--- config.mk ---
export PLATFORM = asap7
export DESIGN_NAME = mc_sequencer
export DESIGN_NICKNAME = d
export VERILOG_FILES = /design/src/rtl/mc_sequencer.sv
export SDC_FILE = /design/constraint.sdc
export NUM_CORES = 1
export LEC_CHECK = 0
export ABC_CLOCK_PERIOD_IN_PS = 280
export BUFFER_PORTS_ARGS = -buffer_cell BUFx4_ASAP7_75t_R
export CELL_PAD_IN_SITES_DETAIL_PLACEMENT = 1
export CELL_PAD_IN_SITES_GLOBAL_PLACEMENT = 1
export CORE_MARGIN = 1
export CORE_UTILIZATION = 30
export CORNER = BC
export DETAILED_ROUTE_END_ITERATION = 12
export MAX_ROUTING_LAYER = M5
export PLACE_DENSITY = 0.61
export SYNTH_ARGS = -nofsm -noshare
export SYNTH_HDL_FRONTEND = slang
export SYNTH_SLANG_ARGS = --single-unit
--- constraint.sdc ---
# times in ps, capacitances in fF
create_clock -name clk -period 280 [get_ports clk]
set_input_delay 70 -clock clk [delete_from_list [all_inputs] [get_ports clk]]
set_output_delay 70 -clock clk [all_outputs]
set_load 5 [all_outputs]
--- src/rtl/mc_sequencer.sv ---
// Multi-cycle FETCH/DECODE/EXEC/MEM/WB control sequencer with memory-timeout fault.
// Optional single-step debug state is compiled in with `MC_SEQ_STEP_EN.
module mc_sequencer #(
  parameter int unsigned MEM_TIMEOUT = 15
) (
  input  logic        clk,
  input  logic        rst_n,
  input  logic        run,
  input  logic [5:0]  op,
  input  logic [5:0]  func,
  input  logic        mem_ack,
`ifdef MC_SEQ_STEP_EN
  input  logic        step_req,
`endif
  output logic        mem_req,
  output logic        mem_we,
  output logic        mem_sel,
  output logic        ir_we,
  output logic        ab_we,
  output logic        alu_we,
  output logic        mdr_we,
  output logic        rf_we,
  output logic        pc_we,
  output logic [2:0]  state,
  output logic [31:0] instr_cnt,
  output logic        timeout_err
);

  typedef enum logic [2:0] {
    S_IDLE   = 3'd0,
    S_FETCH  = 3'd1,
    S_DECODE = 3'd2,
    S_EXEC   = 3'd3,
    S_MEM    = 3'd4,
    S_WB     = 3'd5,
    S_STEP   = 3'd6
  } state_t;

  localparam logic [5:0] OP_RTYPE = 6'b000000;
  localparam logic [5:0] OP_JAL   = 6'b000011;
  localparam logic [5:0] OP_LW    = 6'b100011;
  localparam logic [5:0] OP_SW    = 6'b101011;
  localparam logic [5:0] FN_JR    = 6'b001000;

  localparam logic [1:0] CLS_COMMIT = 2'd0;
  localparam logic [1:0] CLS_WB     = 2'd1;
  localparam logic [1:0] CLS_MEM    = 2'd2;

  localparam logic [7:0] TMO_LAST = 8'(MEM_TIMEOUT - 1);

  state_t      state_q;
  state_t      state_d;
  state_t      commit_next;
  logic [7:0]  tmo_cnt;
  logic        mem_busy;
  logic        tmo_hit;

  // Where an instruction goes after EXEC; anything unrecognised retires there.
  function automatic logic [1:0] exec_class(input logic [5:0] o, input logic [5:0] f);
    logic [1:0] c;
    c = CLS_COMMIT;
    if (o == OP_RTYPE)               c = (f == FN_JR) ? CLS_COMMIT : CLS_WB;
    else if (o[5:3] == 3'b001)       c = CLS_WB;
    else if (o == OP_LW || o == OP_SW) c = CLS_MEM;
    else if (o == OP_JAL)            c = CLS_WB;
    return c;
  endfunction

  assign state    = state_q;
  assign mem_busy = (state_q == S_FETCH) || (state_q == S_MEM);
  assign tmo_hit  = mem_busy && !mem_ack && (tmo_cnt == TMO_LAST);

`ifdef MC_SEQ_STEP_EN
  assign commit_next = S_STEP;
`else
  assign commit_next = run ? S_FETCH : S_IDLE;
`endif

  always_comb begin
    state_d = state_q;
    mem_req = 1'b0;
    mem_we  = 1'b0;
    mem_sel = 1'b0;
    ir_we   = 1'b0;
    ab_we   = 1'b0;
    alu_we  = 1'b0;
    mdr_we  = 1'b0;
    rf_we   = 1'b0;
    pc_we   = 1'b0;
    case (state_q)
      S_IDLE: begin
        if (run && !timeout_err) state_d = S_FETCH;
      end
      S_FETCH: begin
        mem_req = 1'b1;
        ir_we   = mem_ack;
        if (mem_ack) state_d = S_DECODE;
      end
      S_DECODE: begin
        ab_we   = 1'b1;
        state_d = S_EXEC;
      end
      S_EXEC: begin
        alu_we = 1'b1;
        case (exec_class(op, func))
          CLS_WB:  state_d = S_WB;
          CLS_MEM: state_d = S_MEM;
          default: pc_we = 1'b1;
        endcase
      end
      S_MEM: begin
        mem_req = 1'b1;
        mem_sel = 1'b1;
        mem_we  = (op == OP_SW);
        if (mem_ack) begin
          if (op == OP_SW) begin
            pc_we = 1'b1;
          end else begin
            mdr_we  = 1'b1;
            state_d = S_WB;
          end
        end
      end
      S_WB: begin
        rf_we = 1'b1;
        pc_we = 1'b1;
      end
`ifdef MC_SEQ_STEP_EN
      S_STEP: begin
        if (step_req) state_d = run ? S_FETCH : S_IDLE;
      end
`endif
      default: state_d = S_IDLE;
    endcase
    if (pc_we)   state_d = commit_next;
    // A stuck memory abandons the instruction without retiring it.
    if (tmo_hit) state_d = S_IDLE;
  end

  always_ff @(posedge clk or negedge rst_n) begin
    if (!rst_n) begin
      state_q     <= S_IDLE;
      tmo_cnt     <= 8'd0;
      timeout_err <= 1'b0;
      instr_cnt   <= 32'd0;
    end else begin
      state_q <= state_d;
      if (!mem_busy || mem_ack) tmo_cnt <= 8'd0;
      else                      tmo_cnt <= tmo_cnt + 8'd1;
      if (tmo_hit) timeout_err <= 1'b1;
      if (pc_we)   instr_cnt <= instr_cnt + 32'd1;
    end
  end

endmodule

==> flow_summary_export.csv, run 1 <==
group,metric,value,unit
clock_tree,cts_sinks,44,
floorplanning,dieArea,166,sq um
outcome,status,"complete, no violations",
critical_path,cp_num_buf_inv,3,
detailed_routing,ant_nets,0,
global_route,grt_max_degree,45,
detailed_routing,via_per_inst,5.69,
placed_design,routabilityCongestion,0.553,
critical_path,cp_top_family,"buffers and inverters",
sta,setup_viol,0,
synth,synth_cell_types,31,
synth,syn_area_per_cell,0.148,sq um
finish,insertedDiodeCount,0,
finish,n_fill_cell,738,
sta,slew_violations,0,
critical_path,cp-start-kind,"input pin",
detailed_routing,wirelength,704,um
clock_tree,clk_pin_slew,20,ps
finish,final_area,47.3,sq um
detailed_routing,route.detailed.drc,0,
synth,postSynthCellCount,240,
power_and_ir_drop,peakVddDrop,0.00540,V
sta,finalCriticalPeriod,276,ps
clock_tree,numCtsBuffers,5,
placed_design,post-dp-hpwl,539,um
sta,tightest_slew,82.9,ps
floorplanning,core.rowCount,40,
critical_path,worstPathArrival,206,ps
sta,clock_skew,4.32,ps
global_route,grt_pass1_wl,1.15,mm
finish,fin_nets,371,
floorplanning,fp.dieH,12.9,um
floorplanning,coreArea,117,sq um
floorplanning,ios,61,
global_route,gr-total-overflow,0,
detailed_routing,first_pass_iters,2,
sta,max_freq,3620,MHz
detailed_routing,wl_per_cell,1.61,um
finish,final_util,0.404,
power_and_ir_drop,p_leak,27.3,nW
floorplanning,initial_utilization,0.304,
clock_tree,cts_hold_buffers,0,
critical_path,path_class,"input pin to output port",
detailed_routing,wl_m4,57,um
placed_design,placedCellCount,424,
sta,period_share,0.987,
synth,ys_seq_elements,44,
sta,finalHoldViolations,0,
flow_run,maxCapViolations,0,
clock_tree,clk_path_buf_depth,2,
detailed_routing,wl_m3,322,um
clock_tree,cts-root-buf,"BUFx4",
detailed_routing,routed-via-count,2481,
critical_path,slowest_stage,"OR4x1",
critical_path,critPathMaxFanout,2,
hold_path,holdCritPathClass,"input pin to asynchronous set/reset pin",
placed_design,place_area,46.0,sq um
detailed_routing,drt_iter0_drc,30,
placed_design,port_buffers,60,
critical_path,cp_cell_sequence,"BUFx4 > OR4x1 > OR3x1 > AOI22x1 > AOI221x1 > INVx1 > BUFx6f",
floorplanning,die_x,12.9,um
detailed_routing,m2_length,304,um
synth,yosys_warnings,1,
clock_tree,htree_levels,2,
finish,fin_cells,436,
critical_path,crit_required,210,ps
synth,ys_seq_area_frac,0.468,
sta,slew_headroom,0.741,
synth,synth_area,35.6,sq um
global_route,grt_pass1_vias,2477,
global_route,gr-usage-all-layers,0.0690,
power_and_ir_drop,p_per_area,21500,nW/um^2
clock_tree,insertion_delay,45,ps
sta,rsz0062_at_grt,"yes",
critical_path,slowest_delay,26,ps
critical_path,cp-end-kind,"output port",
finish,final_layout_size_suffix_gt1_frac,0.376,
finish,area.growth.synth_to_final,32.9,%
clock_tree,cts_tree,"built",
-- worst paths after layout --
check / start / endpoint / slack, ps / depth (start not counted)
worst max register to register: instr_cnt[2] / instr_cnt[29] / 13 / 6
max in group asynchronous: rst_n / instr_cnt[3] / 221 / 1
worst min register to register: timeout_err / timeout_err / 41 / 1
worst min-delay path: rst_n / instr_cnt[15] / 39 / 1
min in group clk: timeout_err / timeout_err / 41 / 1
worst max-delay path: func[0] / pc_we / 4 / 7
-- final cells by class --
type	instances	area (sq um)	share of cell area
clock inverters	3	0.277	0.00585
inverters	44	1.98	0.0419
tie cells	44	1.92	0.0407
well taps	80	2.33	0.0493
repair buffers	72	7.22	0.152
flip-flops and latches	44	16.7	0.352
clock buffers	5	0.510	0.0108
multi-input cells	144	16.4	0.347
-- registers in the layout, summed over array words and instances (netlist names) --
register	count
timeout_err	1
state	3
instr_cnt	32
tmo_cnt	8
-- routing by layer --
| metal | share of wire | up-vias | GRT usage |
|---|---|---|---|
| M7 | 0 | - | - |
| M6 | 0 | 0 | - |
| M5 | 0.027 | 0 | 0.0147 |
| M4 | 0.081 | 24 | 0.0219 |
| M3 | 0.46 | 98 | 0.0996 |
| M2 | 0.43 | 1382 | 0.124 |
| M1 | - | 977 | - |
-- logic make-up after synthesis --
| logic type | share of synthesized area |
|---|---|
| simple gates | 0.256 |
| buf+inv | 0.0733 |
| flops | 0.468 |
| xor+xnor | 0.145 |
| compound gates | 0.0561 |
| other cells | 0.00123 |
-- report_power, final --
group | total [mW] | internal [mW] | switching, mW
clock network | 0.137 | 0.0506 | 0.0865
registers | 0.320 | 0.270 | 0.0500
logic | 0.562 | 0.273 | 0.289
total | 1.02 | 0.593 | 0.426
-- Yosys cell counts --
| cell type | instances | area (sq um) |
|---|---|---|
| AOI221x1 | 1 | 0.204 |
| AND3x1 | 16 | 1.40 |
| AO21x1 | 3 | 0.262 |
| NOR2x2 | 1 | 0.146 |
| INVx1 | 42 | 1.84 |
| OA211x2 | 3 | 0.350 |
| XNOR2x1 | 2 | 0.350 |
| BUFx3 | 3 | 0.262 |
| AOI22x1 | 1 | 0.146 |
| DFFASRHQNx1 | 44 | 16.7 |
| NOR3x1 | 1 | 0.160 |
| OR2x2 | 5 | 0.437 |
| BUFx6f | 1 | 0.146 |
| TIEHIx1 | 1 | 0.0437 |
| INVx2 | 1 | 0.0583 |
| OR4x1 | 13 | 1.33 |
| OA21x2 | 1 | 0.102 |
| OAI21x1 | 3 | 0.350 |
| AO211x2 | 1 | 0.233 |
| OR5x1 | 8 | 0.933 |
| XNOR2x2 | 26 | 4.17 |
| INVx4 | 1 | 0.0875 |
| NAND2x1 | 9 | 0.787 |
| AOI21x1 | 3 | 0.350 |
| NOR2x1 | 8 | 0.700 |
| OR3x1 | 15 | 1.31 |
| AND4x1 | 8 | 0.816 |
| AND2x2 | 10 | 0.875 |
| XOR2x2 | 4 | 0.642 |
| AND5x1 | 2 | 0.233 |
| BUFx2 | 3 | 0.219 |
-- layout by cell type (no fill, tap or decap), types with 4 or more instances in the layout --
cell / instances
BUFx4: 64
DFFASRHQNx1: 44
TIEHIx1: 44
INVx1: 42
XNOR2x2: 26
AND3x1: 15
OR3x1: 15
OR4x1: 13
BUFx3: 12
AND2x2: 10
NAND2x1: 9
NOR2x1: 8
AND4x1: 8
OR5x1: 8
OR2x2: 5
XOR2x2: 4
-- through the flow --
| stage | worst slack, ps | hold slack, ps | setup TNS [ps] | total power [mW] |
|---|---|---|---|---|
| floorplan | 7.05 | 38.3 | 0 | 0.724 |
| global placement | -4.22 | 41.3 | -4.94 | 0.873 |
| detailed placement | -3.66 | 40.5 | -3.66 | 0.875 |
| CTS | 0.568 | 39.1 | 0 | 1.02 |
| global route | -3.28 | 38.9 | -3.28 | 1.06 |
| finish | 3.52 | 39.1 | 0 | 1.02 |
-- what timing repair did --
item | CTS | global route
resized for setup | 2 | 1
setup buffers | 1 | 3
setup endpoints to repair | 1 | 1
pin swaps | 4 | 2
No activity file was read; power rests on OpenSTA's default activity.
==> run 2: changes to the inputs <==
--- a/config.mk
+++ b/config.mk
@@ -10,11 +10,12 @@
 export CELL_PAD_IN_SITES_DETAIL_PLACEMENT = 1
 export CELL_PAD_IN_SITES_GLOBAL_PLACEMENT = 1
 export CORE_MARGIN = 1
-export CORE_UTILIZATION = 30
+export CORE_UTILIZATION = 25
 export CORNER = BC
 export DETAILED_ROUTE_END_ITERATION = 12
+export GPL_TIMING_DRIVEN = 0
 export MAX_ROUTING_LAYER = M5
-export PLACE_DENSITY = 0.61
+export PLACE_DENSITY = 0.53
 export SYNTH_ARGS = -nofsm -noshare
 export SYNTH_HDL_FRONTEND = slang
 export SYNTH_SLANG_ARGS = --single-unit
==> run 2 against run 1 <==
The run now ends with negative setup slack unresolved; first-iteration DRC count rose by 140%; maximum frequency shrank 2.0%; via count is 1.3% higher; highest routed layer unchanged.
==> flow_summary_export.csv, run 2 (synthesis gave the netlist of run 1 again) <==
group,metric,value,unit
flow_run,maxCapViolations,0,
critical_path,r2r_cells,6,
critical_path,critPathMaxFanout,4,
power_and_ir_drop,p_seq_frac,0.291,
detailed_routing,route.detailed.drc,0,
hold_path,holdCritPathClass,"input pin to asynchronous set/reset pin",
finish,largest_reg_flops,32,
global_route,grt_max_degree,45,
clock_tree,numCtsBuffers,5,
detailed_routing,wl_per_cell,1.68,um
detailed_routing,wl_m4,53,um
global_route,gr-total-overflow,0,
power_and_ir_drop,peakVddDrop,0.00346,V
finish,final_common_cell,"BUFx4",
placed_design,placedCellCount,429,
floorplanning,coreArea,138,sq um
sta,finalHoldViolations,0,
sta,setup_tns,-2.14,ps
critical_path,cp-end-kind,"output port",
outcome,violations,"negative setup slack",
critical_path,slowest_stage,"DFFASRHQNx1",
critical_path,startpoint,"state[2]",
critical_path,worst_path_most_repeated_cell,"BUFx6f",
power_and_ir_drop,internal-power,0.649,mW
clock_tree,cts_tree,"built",
critical_path,cp_top_family,"buffers and inverters",
detailed_routing,first_pass_iters,2,
clock_tree,cts-root-buf,"BUFx4",
sta,period_share,1.01,
finish,insertedDiodeCount,0,
finish,fin_nets,377,
global_route,grt_pass1_vias,2661,
placed_design,place_area,46.1,sq um
detailed_routing,wirelength,753,um
sta,fin_hold_ws,39.5,ps
global_route,grt_pass1_wl,1.27,mm
critical_path,cp_cell_sequence,"BUFx6f > INVx5 > OR3x1 > NOR2x1 > AOI221x1 > INVx1 > BUFx6f > BUFx6f",
sta,slew_headroom,0.743,
critical_path,regToRegSetupSlack,6,ps
sta,setup_viol,1,
clock_tree,cts_sinks,44,
detailed_routing,routed-via-count,2514,
outcome,status,"finished, violations left",
floorplanning,ios,61,
detailed_routing,via_per_inst,5.61,
clock_tree,htree_levels,2,
sta,clock_skew,3.07,ps
clock_tree,insertion_delay,43,ps
critical_path,slowest_delay,44,ps
detailed_routing,ant_nets,0,
floorplanning,fp.dieH,13.9,um
critical_path,path_class,"flop to output port",
clock_tree,clk_pin_slew,18,ps
floorplanning,core.rowCount,43,
finish,final_layout_size_suffix_gt1_frac,0.390,
global_route,gr-usage-all-layers,0.0656,
finish,final_cell_mix,"BUFx4 (60), DFFASRHQNx1 (44), TIEHIx1 (44)",
power_and_ir_drop,p_clk_frac,0.144,
sta,tightest_slew,82.1,ps
placed_design,pre_cts_ws,-52.1,ps
critical_path,cp-start-kind,"flop",
clock_tree,clk_path_buf_depth,2,
detailed_routing,drt_iter0_drc,71,
power_and_ir_drop,p_per_area,22200,nW/um^2
critical_path,crit_required,210,ps
critical_path,worstPathArrival,212,ps
detailed_routing,m2_length,331,um
placed_design,port_buffers,60,
placed_design,post-dp-hpwl,567,um
sta,rsz0062_at_grt,"yes",
detailed_routing,wl_m3,344,um
critical_path,timing.rr.start,"instr_cnt[2]",
sta,fin_ws,-2.14,ps
critical_path,r2r_end,"instr_cnt[29]",
power_and_ir_drop,p_leak,28.2,nW
power_and_ir_drop,power_switching,0.426,mW
sta,finalCriticalPeriod,282,ps
power_and_ir_drop,swShare,0.396,
sta,slew_violations,0,
floorplanning,initial_utilization,0.258,
finish,top_register,"instr_cnt",
critical_path,cp_num_buf_inv,5,
finish,final_area,48.4,sq um
floorplanning,die_x,13.9,um
finish,fin_cells,448,
finish,area.growth.synth_to_final,35.9,%
sta,max_freq,3540,MHz
power_and_ir_drop,combPwrFrac,0.565,
floorplanning,dieArea,194,sq um
placed_design,routabilityCongestion,0.569,
[run 2: cell count changes in the layout (fill, tap and decap cells not counted), sizes merged]
cell	before	now
INV	47	45
BUF	77	85
[run 2: area by class of cell]
cell class / count / area (sq um)
Buffer: 7 / 0.773
Clock buffer: 7 / 0.860
Clock inverter: 1 / 0.0729
Fill cell: 823 / 89.5
Inverter: 44 / 2.00
Multi-Input combinational cell: 144 / 16.4
Sequential cell: 44 / 16.7
Tap cell: 86 / 2.51
Tie cell: 44 / 1.92
Timing Repair Buffer: 71 / 7.19
[run 2: repair_timing]
item | 4_1_cts | 5_1_grt
resized for setup | 11 | 2
setup buffers | 9 | 2
hold buffers | 0 | 0
setup endpoints to repair | 1 | 2
pin swaps | 5 | 3
cloned | 0 | 0
[run 2: routing by layer]
| layer | track usage | vias to the layer above | share of wire |
|---|---|---|---|
| M5 | 0.0167 | 0 | 0.031 |
| M6 | - | 0 | 0 |
| M1 | - | 988 | - |
| M3 | 0.0947 | 89 | 0.46 |
| M4 | 0.0220 | 21 | 0.070 |
| M7 | - | - | 0 |
| M2 | 0.114 | 1416 | 0.44 |
[run 2: stage by stage]
step                       util  power, mW
final                     0.351       1.07
after global routing      0.351       1.12
after CTS                 0.349       1.08
after detailed placement  0.334      0.883
after global placement    0.334      0.882
after floorplan               -      0.724
[run 2: worst max-delay path by stage]
| stage | cells past startpoint | to | slack [ps] |
|---|---|---|---|
| 3_3_place_gp | 8 | pc_we | -52 |
| 4_1_cts | 8 | pc_we | -3 |
| 6_report | 8 | pc_we | -2 |
| 3_5_place_dp | 8 | pc_we | -52 |
| 5_1_grt | 8 | pc_we | -12 |
| 2_1_floorplan | 6 | pc_we | 7 |
[run 2: power by group through the flow]
stage	logic [mW]	registers, mW	clock network [mW]
2_1_floorplan	0.412	0.312	0
3_3_place_gp	0.564	0.318	0
3_5_place_dp	0.565	0.318	0
4_1_cts	0.604	0.313	0.161
5_1_grt	0.635	0.315	0.167
6_report	0.607	0.312	0.155
==> run 3: changes to the inputs <==
--- a/config.mk
+++ b/config.mk
@@ -9,6 +9,7 @@
 export BUFFER_PORTS_ARGS = -buffer_cell BUFx4_ASAP7_75t_R
 export CELL_PAD_IN_SITES_DETAIL_PLACEMENT = 1
 export CELL_PAD_IN_SITES_GLOBAL_PLACEMENT = 1
+export CORE_ASPECT_RATIO = 0.8
 export CORE_MARGIN = 1
 export CORE_UTILIZATION = 25
 export CORNER = BC
==> run 3 against run 2 <==
The flow now finishes without violations; hold slack worse by 2.2 ps; clock-buffer cell count is 1 higher; critical path type unchanged; utilization is 0.21 points lower; highest routed layer unchanged; clock power is 19% higher; via count increased by 4.1%; maximum frequency grew 2.3%; cell area increased by 0.81%; worst setup slack improved by 6.3 ps; sequential share of layout area decreased by 0.28 points.
==> flow_summary_export.csv, run 3 (synthesis gave the netlist of run 1 again) <==
group,metric,value,unit
sta,setup_viol,0,
finish,final_common_cell,"BUFx4",
flow_run,maxCapViolations,0,
clock_tree,cts_sinks,44,
finish,multiInputGateArea,16.3,sq um
clock_tree,cts_tree,"built",
clock_tree,cts-root-buf,"BUFx4",
floorplanning,die_x,15.3,um
sta,max_freq,3630,MHz
critical_path,r2r_cells,6,
global_route,grt_max_degree,45,
critical_path,worstPathArrival,206,ps
global_route,m4_usage,0.0169,
sta,fin_hold_ws,37.3,ps
clock_tree,numCtsBuffers,5,
power_and_ir_drop,p_per_area,23100,nW/um^2
sta,period_share,0.985,
global_route,gr-usage-all-layers,0.0652,
critical_path,cp-start-kind,"flop",
finish,regArea,16.7,sq um
sta,finalHoldViolations,0,
sta,slew_violations,0,
finish,fin_nets,383,
global_route,grt_util_m2,0.126,
power_and_ir_drop,p_leak,28.8,nW
finish,n_fill_cell,827,
sta,rsz0062_at_grt,"yes",
global_route,gr-total-overflow,0,
placed_design,port_buffers,60,
clock_tree,insertion_delay,43,ps
global_route,grt_pass1_vias,2469,
floorplanning,fp.dieH,12.7,um
sta,slew_headroom,0.714,
sta,clock_skew,2.77,ps
power_and_ir_drop,report.power.total,1.13,mW
detailed_routing,wl_per_cell,1.76,um
placed_design,placedCellCount,421,
detailed_routing,ant_nets,0,
placed_design,post-dp-hpwl,571,um
detailed_routing,via_per_inst,5.87,
global_route,grt_most_used_layer,"M2",
global_route,grt_pass1_wl,1.25,mm
clock_tree,clk_pin_slew,19,ps
clock_tree,htree_levels,2,
outcome,status,"complete, no violations",
detailed_routing,route.detailed.drc,0,
floorplanning,dieArea,195,sq um
floorplanning,coreArea,140,sq um
detailed_routing,routed-via-count,2618,
detailed_routing,wirelength,785,um
placed_design,routabilityCongestion,0.549,
finish,fin_cells,446,
floorplanning,core.rowCount,39,
finish,final_cell_mix,"BUFx4 (60), DFFASRHQNx1 (44), TIEHIx1 (44)",
sta,tightest_slew,91.6,ps
finish,final_layout_size_suffix_gt1_frac,0.397,
sta,finalCriticalPeriod,276,ps
hold_path,holdCritPathClass,"input pin to asynchronous set/reset pin",
critical_path,cp-end-kind,"output port",
detailed_routing,first_pass_iters,3,
global_route,grt_util_m3,0.0885,
clock_tree,clk_path_buf_depth,2,
critical_path,critPathMaxFanout,4,
finish,insertedDiodeCount,0,
detailed_routing,drt_iter0_drc,68,
finish,top_register,"instr_cnt",
critical_path,path_class,"flop to output port",
finish,largest_reg_flops,32,
clock_tree,cts_hold_buffers,0,
critical_path,crit_required,210,ps
floorplanning,ios,61,
power_and_ir_drop,peakVddDrop,0.00435,V
finish,area.growth.synth_to_final,37.0,%
floorplanning,initial_utilization,0.255,
==> run 3: cell count changes in the layout (fill, tap and decap cells not counted), sizes merged <==
cell / delta
BUF: +7
INV: -1
==> run 3: through the flow <==
step,worst slack (ps),instance area (sq um),TNS [ps],utilization
final,4.16,48.8,0,0.349
after floorplan,7.05,37.5,0,-
after detailed placement,-57.5,45.9,-502,0.328
after CTS,-8.91,48.2,-8.91,0.345
after global routing,-9.49,48.8,-9.49,0.349
after global placement,-57.1,45.9,-467,0.328
==> run 3: final timing paths <==
check,start,end,slack (ps)
setup / recovery,state[2],pc_we,4
hold / removal,rst_n,instr_cnt[16],37
setup reg to reg,instr_cnt[4],instr_cnt[29],7
hold reg to reg,instr_cnt[11],instr_cnt[11],42
max in group asynchronous,rst_n,instr_cnt[24],218
min in group clk,instr_cnt[11],instr_cnt[11],42
==> run 3: critical path, cell delays in order, from the launching register on <==
cell and delay [ps]:
DFFASRHQNx1 44, BUFx6f 15, INVx5 5, OR3x1 23, NOR2x1 13, AOI221x1 22, INVx1 21, BUFx6f 18
==> run 3: report_power, final <==
| part | total (mW) | switching (mW) | internal (mW) |
|---|---|---|---|
| logic | 0.631 | 0.313 | 0.318 |
| clock network | 0.185 | 0.0785 | 0.107 |
| registers | 0.312 | 0.0418 | 0.270 |
==> run 3: area by class of cell <==
class | count | area share
timing repair buffer | 78 | 0.160
inverter | 44 | 0.0409
buffer | 6 | 0.0140
tap | 78 | 0.0466
clock buffer | 8 | 0.0236
tie | 44 | 0.0394
multi-input combinational | 144 | 0.334
sequential | 44 | 0.342
==> run 3: timing repair <==
item / in CTS / in global routing
resized for setup: 12 / 1
cloned: 0 / 0
hold endpoints to repair: 0 / 0
setup endpoints to repair: 1 / 6
pin swaps: 6 / 2
setup buffers: 10 / 8
==> run 3: layer usage <==
metal  routed length, um  vias to the layer above
M6                     0                        0
M1                     -                     1000
M2                   362                     1470
M5                    30                        0
M7                     0                        -
M4                    41                       40
M3                   350                      108
